===== src/rtl/aidc_lite_comp_pkg.sv =====
// Shared types and constants for the lite compression engine sequencer.
// Holds the FSM state encoding, block geometry and the write-request payload.
package aidc_lite_comp_pkg;

    localparam int unsigned BLK_BYTES    = 128;
    localparam int unsigned BLK_SHIFT    = 7;
    localparam logic [7:0]  MAX_BLK_SIZE = 8'd128;
    localparam logic [31:0] SRC_MASK     = ~(32'(BLK_BYTES) - 32'd1);

    typedef enum logic [1:0] {
        ST_IDLE = 2'd0,
        ST_RUN  = 2'd1,
        ST_FIN  = 2'd2
    } state_e;

    typedef struct packed {
        logic [31:0] addr;
        logic [7:0]  size;
    } wr_req_t;

    function automatic logic size_illegal(input logic [7:0] size);
        return (size == 8'd0) || (size > MAX_BLK_SIZE);
    endfunction

endpackage


===== src/rtl/aidc_lite_wr_slot.sv =====
// Single-entry valid/ready holding register for one packed write request.
// Loaded only while empty; empties on the downstream handshake.
module aidc_lite_wr_slot
    import aidc_lite_comp_pkg::*;
(
    input  logic    clk,
    input  logic    rst_n,
    input  logic    i_load,
    input  wr_req_t i_req,
    input  logic    i_ready,
    output logic    o_valid,
    output wr_req_t o_req
);

    logic    r_valid;
    wr_req_t r_req;

    always_ff @(posedge clk or negedge rst_n) begin
        if (!rst_n) begin
            r_valid <= 1'b0;
            r_req   <= '0;
        end else if (i_load) begin
            r_valid <= 1'b1;
            r_req   <= i_req;
        end else if (r_valid && i_ready) begin
            r_valid <= 1'b0;
        end
    end

    assign o_valid = r_valid;
    assign o_req   = r_req;

endmodule


===== src/rtl/aidc_lite_comp_engine_ctrl.sv =====
// Compression job sequencer: issues 128B source reads with bounded run-ahead and
// packs per-block compressed results into writes at a running destination pointer.
module aidc_lite_comp_engine_ctrl
    import aidc_lite_comp_pkg::*;
#(
    parameter int unsigned RD_OUTSTANDING = 2,
    parameter int unsigned CNT_W          = 25
)(
    input  logic        clk,
    input  logic        rst_n,
    input  logic [31:0] src_addr_i,
    input  logic [31:0] dst_addr_i,
    input  logic [24:0] len_i,
    input  logic        start_i,
    output logic        done_o,
    output logic        err_o,
    output logic [31:0] comp_len_o,
    output logic        rd_req_valid_o,
    input  logic        rd_req_ready_i,
    output logic [31:0] rd_req_addr_o,
    input  logic        blk_valid_i,
    output logic        blk_ready_o,
    input  logic [7:0]  blk_size_i,
    output logic        wr_req_valid_o,
    input  logic        wr_req_ready_i,
    output logic [31:0] wr_req_addr_o,
    output logic [7:0]  wr_req_size_o
);

    state_e           r_state, w_state_nxt;
    logic [CNT_W-1:0] r_len, r_rd_cnt, r_blk_cnt, r_wr_cnt;
    logic [CNT_W-1:0] w_len_nxt, w_rd_cnt_nxt, w_blk_cnt_nxt, w_wr_cnt_nxt, w_outstanding;
    logic [31:0]      r_src, r_dst_ptr, r_comp_len, r_rd_addr;
    logic [31:0]      w_src_nxt, w_dst_nxt, w_comp_len_nxt, w_rd_addr_nxt;
    logic             r_done, r_err, r_rd_valid, r_blk_ready;
    logic             w_done_nxt, w_err_nxt, w_rd_valid_nxt, w_blk_ready_nxt;
    logic             w_rd_hs, w_blk_hs, w_wr_hs, w_wr_valid, w_wr_valid_nxt, w_size_bad;
    logic [7:0]       w_size;
    wr_req_t          w_wr_load_req, w_wr_req;

    assign w_rd_hs       = r_rd_valid & rd_req_ready_i;
    assign w_blk_hs      = r_blk_ready & blk_valid_i;
    assign w_wr_hs       = w_wr_valid & wr_req_ready_i;
    assign w_size_bad    = size_illegal(blk_size_i);
    assign w_size        = w_size_bad ? MAX_BLK_SIZE : blk_size_i;
    assign w_wr_load_req = '{addr: r_dst_ptr, size: w_size};

    always_ff @(posedge clk or negedge rst_n) begin
        if (!rst_n) begin
            r_state     <= ST_IDLE;
            r_len       <= '0;
            r_rd_cnt    <= '0;
            r_blk_cnt   <= '0;
            r_wr_cnt    <= '0;
            r_src       <= '0;
            r_dst_ptr   <= '0;
            r_comp_len  <= '0;
            r_rd_addr   <= '0;
            r_done      <= 1'b0;
            r_err       <= 1'b0;
            r_rd_valid  <= 1'b0;
            r_blk_ready <= 1'b0;
        end else begin
            r_state     <= w_state_nxt;
            r_len       <= w_len_nxt;
            r_rd_cnt    <= w_rd_cnt_nxt;
            r_blk_cnt   <= w_blk_cnt_nxt;
            r_wr_cnt    <= w_wr_cnt_nxt;
            r_src       <= w_src_nxt;
            r_dst_ptr   <= w_dst_nxt;
            r_comp_len  <= w_comp_len_nxt;
            r_rd_addr   <= w_rd_addr_nxt;
            r_done      <= w_done_nxt;
            r_err       <= w_err_nxt;
            r_rd_valid  <= w_rd_valid_nxt;
            r_blk_ready <= w_blk_ready_nxt;
        end
    end

    // Next-state, counters and registered request controls computed from next-cycle values
    always_comb begin
        w_state_nxt    = r_state;
        w_len_nxt      = r_len;
        w_src_nxt      = r_src;
        w_dst_nxt      = r_dst_ptr;
        w_comp_len_nxt = r_comp_len;
        w_done_nxt     = r_done;
        w_err_nxt      = r_err;
        w_rd_cnt_nxt   = r_rd_cnt + CNT_W'(w_rd_hs);
        w_blk_cnt_nxt  = r_blk_cnt + CNT_W'(w_blk_hs);
        w_wr_cnt_nxt   = r_wr_cnt + CNT_W'(w_wr_hs);

        if (w_blk_hs) begin
            w_dst_nxt      = r_dst_ptr + 32'(w_size);
            w_comp_len_nxt = r_comp_len + 32'(w_size);
            w_err_nxt      = r_err | w_size_bad;
        end

        case (r_state)
            ST_IDLE: begin
                if (start_i) begin
                    w_src_nxt      = src_addr_i & SRC_MASK;
                    w_dst_nxt      = dst_addr_i;
                    w_len_nxt      = CNT_W'(len_i);
                    w_rd_cnt_nxt   = '0;
                    w_blk_cnt_nxt  = '0;
                    w_wr_cnt_nxt   = '0;
                    w_comp_len_nxt = '0;
                    w_done_nxt     = 1'b0;
                    w_err_nxt      = 1'b0;
                    w_state_nxt    = (len_i == 25'd0) ? ST_FIN : ST_RUN;
                end
            end
            ST_RUN: begin
                // Completion is flagged on the edge of the final write handshake
                if (w_wr_cnt_nxt == r_len) begin
                    w_state_nxt = ST_FIN;
                    w_done_nxt  = 1'b1;
                end
            end
            ST_FIN: begin
                w_done_nxt  = 1'b1;
                w_state_nxt = ST_IDLE;
            end
            default: w_state_nxt = ST_IDLE;
        endcase

        w_wr_valid_nxt  = w_blk_hs | (w_wr_valid & ~wr_req_ready_i);
        w_outstanding   = w_rd_cnt_nxt - w_blk_cnt_nxt;
        w_rd_valid_nxt  = (w_state_nxt == ST_RUN) && (w_rd_cnt_nxt < w_len_nxt) &&
                          (w_outstanding < CNT_W'(RD_OUTSTANDING));
        w_blk_ready_nxt = (w_state_nxt == ST_RUN) && !w_wr_valid_nxt &&
                          (w_rd_cnt_nxt != w_blk_cnt_nxt);
        w_rd_addr_nxt   = w_src_nxt + (32'(w_rd_cnt_nxt) << BLK_SHIFT);
    end

    aidc_lite_wr_slot u_wr_slot (
        .clk     (clk),
        .rst_n   (rst_n),
        .i_load  (w_blk_hs),
        .i_req   (w_wr_load_req),
        .i_ready (wr_req_ready_i),
        .o_valid (w_wr_valid),
        .o_req   (w_wr_req)
    );

    assign done_o         = r_done;
    assign err_o          = r_err;
    assign comp_len_o     = r_comp_len;
    assign rd_req_valid_o = r_rd_valid;
    assign rd_req_addr_o  = r_rd_addr;
    assign blk_ready_o    = r_blk_ready;
    assign wr_req_valid_o = w_wr_valid;
    assign wr_req_addr_o  = w_wr_req.addr;
    assign wr_req_size_o  = w_wr_req.size;

endmodule


===== config.mk =====
export PLATFORM = asap7
export DESIGN_NAME = aidc_lite_comp_engine_ctrl
export DESIGN_NICKNAME = d
export VERILOG_FILES = /design/src/rtl/aidc_lite_comp_pkg.sv /design/src/rtl/aidc_lite_wr_slot.sv /design/src/rtl/aidc_lite_comp_engine_ctrl.sv
export SDC_FILE = /design/constraint.sdc
export NUM_CORES = 1
export LEC_CHECK = 0
export BUFFER_PORTS_ARGS = -buffer_cell BUFx4_ASAP7_75t_R
export CAP_MARGIN = 20
export CORE_MARGIN = 1
export CORE_UTILIZATION = 30
export CORNER = BC
export DETAILED_ROUTE_END_ITERATION = 10
export SYNTH_ARGS = -nofsm -noshare
export SYNTH_HDL_FRONTEND = slang
export SYNTH_SLANG_ARGS = --single-unit

===== constraint.sdc =====
# times in ps, capacitances in fF
create_clock -name clk -period 1260 [get_ports clk]
set_input_delay 0 -clock clk [delete_from_list [all_inputs] [get_ports clk]]
set_output_delay 0 -clock clk [all_outputs]
set_load 1 [all_outputs]

==> impl_metrics.csv, run 1 <==
group,metric,value,unit
floorplanning,fp.dieH,31.23,um
sta,finalHoldViolCount,0,
synth,synthCells,1837,
worst_setup_path,path_class,"reg -> reg",
worst_setup_path,r2r-start,"r_state[1]$_DFF_PN0_",
min_path,holdCritStartpoint,"src_addr_i[7]",
status,run_status,"finished, final reports clean",
worst_setup_path,critPathLaunchType,"flop",
layout,layout_common_cells,"364 x BUFx2, 261 x DFFASRHQNx1, 261 x TIEHIx1",
detailed_routing,via_count,19423,
layout,nFillCells,3953,
cts,cts_buffers,17,
sta,slew_viol_final,0,
place,port_buffers,197,
cts,holdBufCountCts,361,
worst_setup_path,worstSetupEndpointType,"flop",
grt,grtUsageTotal,7.433,%
cts,htreeDepth,1,
sta,period_share,48.53,%
sta,post-route-min-period,611.4,ps
cts,postCtsSetupBuffers,0,
sta,fin_worst_skew,6.130,ps
layout,area_delta_synth_final,25.71,%
sta,tightestPinTransition,284.5,ps
layout,n_antenna_cell,0,
floorplanning,dieArea,975.2,sq um
place,place_congestion,0.5759,
synth,synth_seq_cells,261,
layout,drive_gt1_share,45.86,%
detailed_routing,drtIter0Drc,420,
synth,yosys.area.top_type,"DFFASRHQNx1",
layout,layout_commonest_cell,"BUFx2",
synth,syn_avg_cell_area,0.1395,sq um
power,leakage,185.2,nW
min_path,hold_end,"r_src[7]$_DFF_PN0_",
layout,regArea,98.94,sq um
synth,synth_top_flop_cell,"DFFASRHQNx1",
synth,ys_top_cells_by_area,"DFFASRHQNx1 39%, XNOR2x2 7.7%, XOR2x2 5.0%, OA21x2 4.6%, NAND2x1 4.3%",
cts,cts_tree,"done",
synth,yosysSeqAreaShare,38.61,%
worst_setup_path,required,1311,ps
layout,multiInputGateArea,140.0,sq um
cts,clock_latency,67,ps
sta,max_slew_margin,11.08,%
worst_setup_path,r2r_cells,14,
grt,grt_pass1_vias,18186,
sta,timing.fmax,1636,MHz
grt,grt_pass1_wl,9504,um
sta,fin_hold_ws,3.671,ps
detailed_routing,routed_via_density,6.784,
floorplanning,fp.dieW,31.23,um
cts,clk_pin_slew,14,ps
cts,cts.sinks,261,
sta,rsz0062_at_grt,"no",
power,powerDensity,4065,mW/mm^2
detailed_routing,post_drt_wl_per_cell,2.148,um
detailed_routing,ant_nets,0,
synth,syn-cell-area,256.3,sq um
place,hpwl,4489,um
detailed_routing,firstDrtPassIters,4,
min_path,worstHoldPathType,"in -> reg",
worst_setup_path,worstPathMaxFanout,104,
worst_setup_path,cp.arrival,662,ps
synth,synth.top_cell.area_share,38.61,%
synth,ys_types,50,
sta,finalSetupTns,0,ps
floorplanning,fp.coreArea,842.4,sq um
cts,clock-root-buffer,"BUFx8",
layout,fin_nets,2695,
flow_run,maxCapViolations,0,
detailed_routing,wl,6149,um
floorplanning,io_pins,212,
detailed_routing,drc,0,
power,peakVddDrop,1.184,mV
floorplanning,rows,107,
cts,cts_buffer_depth,3,
grt,grt_max_degree,105,
min_path,hold_depth,6,
worst_setup_path,reg2reg_to,"rd_req_valid_o$_DFF_PN0_",
worst_setup_path,rrSetupSlack,649,ps
synth,synthArstFlopShare,100.0,%
sta,setup_violations,0,
grt,globalRoute.totalOverflow,0,
floorplanning,initial_utilization,30.42,%
synth,ys_warn_count,1,
-- sequential cells by signal (all words and copies together) (netlist names), 2 cells and up --
register and count:
r_wr_cnt 25, r_dst_ptr 32, r_blk_cnt 25, u_wr_slot.o_req 40, r_len 25, r_state 2
r_rd_cnt 25, comp_len_o 32, r_src 25, rd_req_addr_o 25
-- layer usage --
metal / wire length, um / global-route usage (%) / vias up / part of all wire, %
M7: 0 / 0 / - / 0
M6: 0 / 0 / 0 / 0
M5: 195 / 1.389 / 0 / 3.2
M4: 453 / 1.320 / 144 / 7.4
M3: 3219 / 16.57 / 950 / 52
M2: 2280 / 16.58 / 10969 / 37
M1: - / - / 7360 / -
-- cells by family after synthesis --
| kind of cell | Yosys count | synth area share [%] |
|---|---|---|
| fa+ha+maj | 50 | 2.702 |
| compound gates | 364 | 16.32 |
| simple gates | 635 | 22.78 |
| other cells | 2 | 0.03413 |
| flops | 261 | 38.61 |
| buf+inv | 321 | 6.787 |
| xor+xnor | 204 | 12.77 |
-- worst max-delay path by stage --
stage,startpoint,end,slack (ps),cells after the start
global route,r_state[1]$_DFF_PN0_,rd_req_valid_o$_DFF_PN0_,623,14
finish,r_state[1]$_DFF_PN0_,rd_req_valid_o$_DFF_PN0_,649,14
detailed placement,r_state[1]$_DFF_PN0_,rd_req_addr_o[31]$_DFF_PN0_,682,15
CTS,r_state[1]$_DFF_PN0_,rd_req_addr_o[31]$_DFF_PN0_,676,15
floorplan,comp_len_o[0]$_DFF_PN0_,comp_len_o[31]$_DFF_PN0_,830,18
global placement,r_state[1]$_DFF_PN0_,rd_req_valid_o$_DFF_PN0_,670,13
-- synthesized netlist by cell type, types with 16 or more instances --
library cell / count
OR3x1: 108
NOR2x1: 59
XNOR2x2: 123
MAJx2: 45
AOI21x1: 16
OA211x2: 23
BUFx2: 93
OR2x2: 50
OR5x1: 29
DFFASRHQNx1: 261
OAI21x1: 46
AND2x2: 118
INVx1: 214
XOR2x2: 80
AO21x1: 94
AND3x1: 68
OA21x2: 115
OR4x1: 50
NAND2x1: 126
-- cell type report --
| cell class | count | share of cell area (%) |
|---|---|---|
| flip-flops and latches | 261 | 30.71 |
| tie cells | 268 | 3.638 |
| multi-input cells | 1253 | 43.45 |
| clock buffers | 21 | 1.711 |
| clock inverters | 6 | 0.2399 |
| inverters | 218 | 2.987 |
| well taps | 268 | 2.426 |
| repair buffers | 568 | 14.83 |
-- through the flow --
| stage | instance area [sq um] | cells | power [mW] | worst slack (ps) | utilization, % |
|---|---|---|---|---|---|
| after floorplan | 267.9 | 2103 | 0.8892 | 829.9 | - |
| after global placement | 289.0 | 2472 | 1.018 | 669.9 | 34.31 |
| after detailed placement | 289.0 | 2472 | 1.023 | 681.7 | 34.31 |
| after CTS | 321.7 | 2860 | 1.316 | 676.4 | 38.19 |
| after global routing | 322.2 | 2863 | 1.356 | 623.3 | 38.24 |
| final | 322.2 | 2863 | 1.310 | 648.6 | 38.24 |
-- critical path, cell delays in order, from the launching register on --
cell and delay, ps:
DFFASRHQNx1 66, NAND3x2 71, BUFx6f 36, BUFx16f 26, BUFx6f 38, AND3x1 60, XOR2x2 40, AO211x2 22
NOR3x1 13, AOI221x1 12, OA31x2 28, OA21x2 19, XNOR2x2 20, AND5x1 27, AND2x4 15
-- where the power goes --
group          switching, mW  internal, mW  total, mW
Combinational          0.249         0.369      0.618
Sequential            0.0702         0.378      0.448
Clock                  0.119         0.125      0.243
(Power assumes the default switching activity.)
==> run 2: changes to the inputs <==
--- a/config.mk
+++ b/config.mk
@@ -5,6 +5,7 @@
 export SDC_FILE = /design/constraint.sdc
 export NUM_CORES = 1
 export LEC_CHECK = 0
+export ABC_AREA = 1
 export BUFFER_PORTS_ARGS = -buffer_cell BUFx4_ASAP7_75t_R
 export CAP_MARGIN = 20
 export CORE_MARGIN = 1
==> constraint.sdc (replaced) <==
# times in ps, capacitances in fF
create_clock -name clk -period 570 [get_ports clk]
set_input_delay 0 -clock clk [delete_from_list [all_inputs] [get_ports clk]]
set_output_delay 0 -clock clk [all_outputs]
set_load 1 [all_outputs]
==> run 2 against run 1 <==
Highest routed layer is now M6. Area after synthesis is 17% higher. Register-to-register slack worse by 550 ps. Cell count grew 22%. Global-route usage rose by 0.28 points. Largest cell class unchanged. Largest power group unchanged. Sequential power up 130%. Flip-flop and latch count unchanged. Final area increased by 16%. Die area up 16%. Critical path type unchanged. Critical path depth is 2 higher. Critical endpoint unchanged. Maximum frequency rose by 29%. Core utilization shrank 1.0 points.
==> impl_metrics.csv, run 2 <==
group,metric,value,unit
detailed_routing,drtIter0Drc,294,
cts,cts_buffers,17,
floorplanning,rows,117,
cts,cts_buffer_depth,3,
place,dp_slack,111.4,ps
synth,ys_warn_count,1,
power,powerDensity,8784,mW/mm^2
min_path,worstHoldPathType,"in -> async",
detailed_routing,wl,7344,um
detailed_routing,drc,0,
synth,synth.top_cell.area_share,32.86,%
floorplanning,fp.dieH,33.68,um
sta,finalHoldViolCount,0,
layout,area_delta_synth_final,23.61,%
place,port_buffers,197,
detailed_routing,post_drt_wl_per_cell,2.098,um
power,leakage,199.4,nW
detailed_routing,ant_nets,0,
cts,clk_pin_slew,15,ps
sta,tightestPinTransition,278.2,ps
power,power.sequential.fraction,30.8,%
sta,fin_worst_skew,8.062,ps
flow_run,maxCapViolations,0,
power,p_int,1.998,mW
place,hpwl,5620,um
cts,postCtsSetupBuffers,0,
worst_setup_path,reg2reg_to,"rd_req_valid_o$_DFF_PN0_",
power,comb_power_share,52.0,%
worst_setup_path,r2r-start,"r_state[0]$_DFF_PN0_",
worst_setup_path,cpMostUsedCell,"NAND2x1",
sta,setup_violations,0,
floorplanning,initial_utilization,30.12,%
worst_setup_path,r2r_cells,16,
floorplanning,dieArea,0.001134,sq mm
layout,fin_nets,3309,
synth,synthCells,2386,
detailed_routing,drt-m2-wl,2976,um
grt,grt_pass1_wl,11300,um
sta,timing.fmax,2104,MHz
worst_setup_path,worstSetupEndpointType,"flop",
synth,syn-cell-area,301.1,sq um
worst_setup_path,rrSetupSlack,95,ps
synth,synthTopCellsByCount,"419 x INVx1, 307 x NOR2x1, 261 x DFFASRHQNx1, 243 x NAND2x1, 153 x OAI21x1",
layout,n_antenna_cell,0,
synth,synth.most_common_cell,"INVx1",
cts,cts_tree,"done",
sta,period_share,83.37,%
sta,fin_ws,94.77,ps
synth,syn_avg_cell_area,0.1262,sq um
worst_setup_path,crit_chain,"NAND2x2 > NOR2x2 > INVx4 > BUFx6f > OA21x2 > NAND2x1 > XOR2x2 > OAI21x1 > NOR2x1 > AOI21x1 > OAI21x1 > XOR2x2 > NAND2x1 > NOR2x1 > NAND2x1 > NOR2x2",
synth,ys_types,45,
place,dpl.cell_count,3079,
synth,ys_top_cells_by_area,"DFFASRHQNx1 33%, NOR2x1 8.9%, NAND2x1 7.1%, INVx1 6.1%, OAI21x1 5.9%",
sta,rsz0062_at_grt,"no",
detailed_routing,firstDrtPassIters,4,
cts,clock_latency,71,ps
grt,grt_max_degree,110,
cts,cts.sinks,261,
sta,post-route-min-period,475.2,ps
synth,yosys.area.top_type,"DFFASRHQNx1",
layout,drive_gt1_share,30.89,%
synth,synth_seq_cells,261,
worst_setup_path,crit_slowest_cell,"DFFASRHQNx1",
detailed_routing,dr_wl_m3,3657,um
synth,synth_top_flop_cell,"DFFASRHQNx1",
grt,grt_pass1_vias,20651,
floorplanning,fp.dieW,33.68,um
worst_setup_path,worstPathMaxFanout,41,
sta,finalSetupTns,0,ps
layout,fin_cells,3501,
layout,layout_commonest_cell,"INVx1",
worst_setup_path,cp.arrival,527,ps
layout,largest_register_ffs,40,
place,place_congestion,0.5825,
grt,grtUsageTotal,7.713,%
sta,slew_viol_final,0,
worst_setup_path,path_class,"reg -> reg",
floorplanning,io_pins,212,
synth,yosysSeqAreaShare,32.86,%
power,swShare,38.89,%
sta,max_slew_margin,13.05,%
power,peakVddDrop,4.148,mV
layout,layout_common_cells,"419 x INVx1, 396 x BUFx2, 307 x NOR2x1",
floorplanning,fp.coreArea,999.6,sq um
status,run_status,"finished, final reports clean",
worst_setup_path,critPathLaunchType,"flop",
detailed_routing,via_count,22644,
cts,htreeDepth,1,
cts,clock-root-buffer,"BUFx8",
worst_setup_path,slowest_delay,54,ps
power,clockPowerShare,17.2,%
detailed_routing,routed_via_density,6.468,
detailed_routing,m4_wirelength,566,um
power,power_switching,1.271,mW
worst_setup_path,required,622,ps
power,report.power.total,3.269,mW
grt,globalRoute.totalOverflow,0,
synth,synthArstFlopShare,100.0,%
run 2: cell types whose count changed after synthesis, sizes merged, moves of 40 or more:
cell	previous run	this run
XNOR2	124	27
AO21	94	140
OAI21	46	153
NAND2	127	260
OR3	108	1
NAND3	3	104
INV	218	445
NOR2	59	330
OR2	51	6
AOI21	16	129
OR4	51	11
OA21	115	56
run 2: layout make-up:
type / count / area (sq um)
fill: 4947 / 627.4
multi-input combinational: 1607 / 176.6
sequential: 261 / 98.94
timing repair buffer: 601 / 50.14
inverter: 445 / 19.96
tie: 268 / 11.72
tap: 293 / 8.544
clock buffer: 23 / 6.080
clock inverter: 3 / 0.2333
run 2: per-layer routing:
metal / global-route usage, % / up-vias / part of all wire [%]
M1: - / 8881 / -
M2: 18.72 / 12685 / 41
M3: 16.13 / 959 / 50
M4: 1.489 / 117 / 7.7
M5: 1.008 / 2 / 1.9
M6: 0 / 0 / 0.041
M7: 0 / - / 0
run 2: critical path: cells and delay by family, from the launching register on:
family,cells,cell delay (ps)
xor+xnor,2,71
flops,1,54
buf+inv,2,85
compound gates,4,75
simple gates,8,127
run 2: kinds of logic (layout without fill, tap and decap cells):
logic type / after synthesis / after routing / synth area share, %
simple gates: 963 / 963 / 33.10
buf+inv: 516 / 1072 / 8.469
compound gates: 509 / 509 / 18.38
flops: 261 / 261 / 32.86
xor+xnor: 120 / 120 / 6.396
fa+ha+maj: 15 / 15 / 0.7747
other cells: 2 / 268 / 0.02905
run 2: timing repair:
item	4_1_cts	5_1_grt
endpoints found under the hold margin	260	0
endpoints found under the setup margin	0	0
hold buffers	396	0
run 2: worst max-delay path by stage:
stage / start / end / slack, ps / cells after the start
6_report: r_state[0]$_DFF_PN0_ / rd_req_valid_o$_DFF_PN0_ / 95 / 16
2_1_floorplan: r_state[0]$_DFF_PN0_ / rd_req_valid_o$_DFF_PN0_ / 212 / 19
5_1_grt: r_state[0]$_DFF_PN0_ / rd_req_valid_o$_DFF_PN0_ / 83 / 16
3_5_place_dp: start_i / rd_req_valid_o$_DFF_PN0_ / 111 / 17
4_1_cts: r_state[0]$_DFF_PN0_ / rd_req_valid_o$_DFF_PN0_ / 110 / 16
3_3_place_gp: start_i / rd_req_valid_o$_DFF_PN0_ / 110 / 17
run 2: power groups by stage:
stage / logic, mW / registers, mW / clock network, mW
global route: 1.79 / 1.02 / 0.592
detailed placement: 1.56 / 1.02 / 0
global placement: 1.56 / 1.02 / 0
CTS: 1.71 / 1.01 / 0.571
floorplan: 1.27 / 0.992 / 0
finish: 1.70 / 1.01 / 0.562
run 2: per-stage QoR:
stage / cell area [sq um] / utilization [%] / hold WS [ps]
global route: 372.2 / 37.23 / 0.6698
finish: 372.2 / 37.23 / 2.550
detailed placement: 336.9 / 33.70 / 19.71
CTS: 372.2 / 37.23 / 0.05213
global placement: 336.9 / 33.70 / 19.83
floorplan: 312.7 / - / -16.90
==> run 3: changes to the inputs <==
==> constraint.sdc (replaced) <==
# times in ps, capacitances in fF
create_clock -name clk -period 390 [get_ports clk]
set_input_delay 0 -clock clk [delete_from_list [all_inputs] [get_ports clk]]
set_output_delay 0 -clock clk [all_outputs]
set_load 1 [all_outputs]
==> run 3 against run 2 <==
Register-to-register slack lost 86 ps. Combinational power is 51% higher. Clock power is 56% higher. Wire length rose by 3.7%. Critical path depth up 2. Via count grew 2.4%. Power up 50%. Sequential share of layout area is 0.82 points lower. Critical path type unchanged. Final area increased by 3.2%. Die area stayed put. Largest power group unchanged.
==> impl_metrics.csv, run 3 (synthesized netlist as in run 2, its figures left out) <==
group,metric,value,unit
floorplanning,fp.dieH,33.68,um
grt,grt_use_m2,19.15,%
grt,grt_pass1_vias,21262,
cts,clk_pin_slew,14,ps
worst_setup_path,worstPathMaxFanout,19,
worst_setup_path,cpMostUsedCell,"OAI21x1",
sta,period_share,97.86,%
layout,area_delta_synth_final,27.53,%
power,peakVddDrop,6.090,mV
layout,postLayoutCellArea,384.0,sq um
power,leakage,213.0,nW
sta,fin_ws,8.342,ps
floorplanning,rows,117,
status,run_status,"finished, final reports clean",
cts,cts.sinks,261,
place,port_buffers,197,
grt,use_m4,1.677,%
cts,clock_latency,73,ps
place,placed_area,344.1,sq um
cts,cts_buffer_depth,3,
worst_setup_path,cp.arrival,434,ps
place,dp_slack,13.80,ps
detailed_routing,drc,0,
worst_setup_path,path_class,"reg -> reg",
sta,timing.fmax,2620,MHz
sta,tightestPinTransition,300.4,ps
layout,n_antenna_cell,0,
cts,clock-root-buffer,"BUFx8",
layout,nFillCells,4974,
detailed_routing,post_drt_wl_per_cell,2.108,um
detailed_routing,drtIter0Drc,316,
place,place_congestion,0.5660,
grt,globalRoute.totalOverflow,0,
floorplanning,dieArea,0.001134,sq mm
power,powerDensity,12790,mW/mm^2
flow_run,maxCapViolations,0,
power,report.power.total,4.913,mW
worst_setup_path,required,442,ps
sta,rsz0062_at_grt,"yes",
floorplanning,io_pins,212,
grt,grt_busiest_layer,"M2",
layout,layout_commonest_cell,"INVx1",
layout,fin_cells,3612,
floorplanning,initial_utilization,30.12,%
place,hpwl,5883,um
layout,largest_register_ffs,40,
detailed_routing,ant_nets,0,
detailed_routing,via_count,23193,
worst_setup_path,crit_slowest_cell,"DFFASRHQNx1",
worst_setup_path,slowest_delay,50,ps
layout,fin_nets,3416,
sta,slew_viol_final,0,
grt,grt_pass1_wl,11620,um
worst_setup_path,critPathLaunchType,"flop",
worst_setup_path,crit_chain,"NAND2x2 > NOR2x2 > BUFx6f > INVx8 > NAND2x1 > NOR2x2 > OR2x2 > AND2x2 > NAND2x1 > AO21x1 > OAI21x1 > NAND2x1 > OAI21x1 > AOI21x1 > OAI21x1 > AOI21x1 > OAI21x1 > XOR2x2",
layout,layout_common_cells,"419 x INVx1, 400 x BUFx2, 305 x NOR2x1",
grt,grt_use_m3,16.69,%
sta,max_slew_margin,6.111,%
place,dpl.cell_count,3157,
sta,post-route-min-period,381.7,ps
layout,drive_gt1_share,33.35,%
grt,grt_max_degree,103,
cts,cts_buffers,18,
sta,setup_violations,0,
detailed_routing,wl,7614,um
detailed_routing,firstDrtPassIters,6,
worst_setup_path,worstSetupEndpointType,"flop",
floorplanning,fp.coreArea,999.6,sq um
cts,htreeDepth,1,
sta,fin_worst_skew,7.307,ps
detailed_routing,routed_via_density,6.421,
floorplanning,fp.dieW,33.68,um
worst_setup_path,cpLargestDelayFamily,"simple AND/OR/NAND/NOR gates",
worst_setup_path,critPathBufInv,2,
grt,grtUsageTotal,7.950,%
min_path,worstHoldPathType,"in -> reg",
cts,cts_tree,"done",
sta,finalHoldViolCount,0,
[run 3: changes by cell type in the layout (fill, tap and decap cells not counted), moves of 3 or more]
cell,change
BUFx6f,+7
BUFx2,+4
BUFx8,-3
BUFx3,+90
[run 3: final timing paths]
| check | depth (start not counted) | from | endpoint | slack [ps] |
|---|---|---|---|---|
| max in group asynchronous | 8 | rst_n | r_len[23]$_DFF_PN0_ | 238 |
| setup reg to reg | 18 | r_state[1]$_DFF_PN0_ | rd_req_addr_o[29]$_DFF_PN0_ | 8 |
| hold / removal | 7 | len_i[1] | r_len[1]$_DFF_PN0_ | 4 |
| hold reg to reg | 1 | comp_len_o[26]$_DFF_PN0_ | comp_len_o[26]$_DFF_PN0_ | 45 |
| setup / recovery | 18 | r_state[1]$_DFF_PN0_ | rd_req_addr_o[29]$_DFF_PN0_ | 8 |
| min in group asynchronous | 7 | rst_n | r_src[12]$_DFF_PN0_ | 10 |
[run 3: worst register-to-register path: stages (launching register included)]
cell and delay, ps:
DFFASRHQNx1 50, NAND2x2 21, NOR2x2 18, BUFx6f 19, INVx8 11, NAND2x1 21
NOR2x2 18, OR2x2 22, AND2x2 17, NAND2x1 7, AO21x1 20, OAI21x1 17
NAND2x1 11, OAI21x1 15, AOI21x1 17, OAI21x1 26, AOI21x1 19, OAI21x1 12
XOR2x2 25
[run 3: area by class of cell]
| cell class | instances | area [sq um] | area share (%) |
|---|---|---|---|
| clock buffers | 21 | 6.124 | 1.595 |
| clock inverters | 10 | 1.589 | 0.4139 |
| inverters | 445 | 20.02 | 5.213 |
| multi-input cells | 1607 | 176.9 | 46.08 |
| flip-flops and latches | 261 | 98.94 | 25.77 |
| well taps | 293 | 8.544 | 2.225 |
| tie cells | 268 | 11.72 | 3.053 |
| repair buffers | 707 | 60.13 | 15.66 |
[run 3: power by group]
group	leakage [nW]	internal (mW)	switching, mW
Clock	6.92	0.463	0.416
Sequential	28.8	1.24	0.219
Combinational	177	1.29	1.28
Total	213	2.99	1.92
[run 3: per-layer routing]
layer / vias up / share of wire, % / routed length [um]
M5: 0 / 1.7 / 131
M7: - / 0 / 0
M6: 0 / 0 / 0
M1: 9097 / - / -
M2: 12953 / 40 / 3058
M3: 1030 / 50 / 3799
M4: 113 / 8.2 / 625
[run 3: metrics by stage]
| step | hold WS (ps) | util [%] | TNS [ps] |
|---|---|---|---|
| 3_3_place_gp | 19.91 | 34.42 | 0 |
| 5_1_grt | 2.445 | 38.41 | -4.265 |
| 4_1_cts | 0.2120 | 38.13 | 0 |
| 2_1_floorplan | -16.90 | - | 0 |
| 3_5_place_dp | 19.87 | 34.42 | 0 |
| 6_report | 4.381 | 38.41 | 0 |
[run 3: repair_timing]
item	CTS	global route
hold endpoints to repair	248	0
hold buffers	401	0
setup buffers	0	21
setup endpoints to repair	0	7
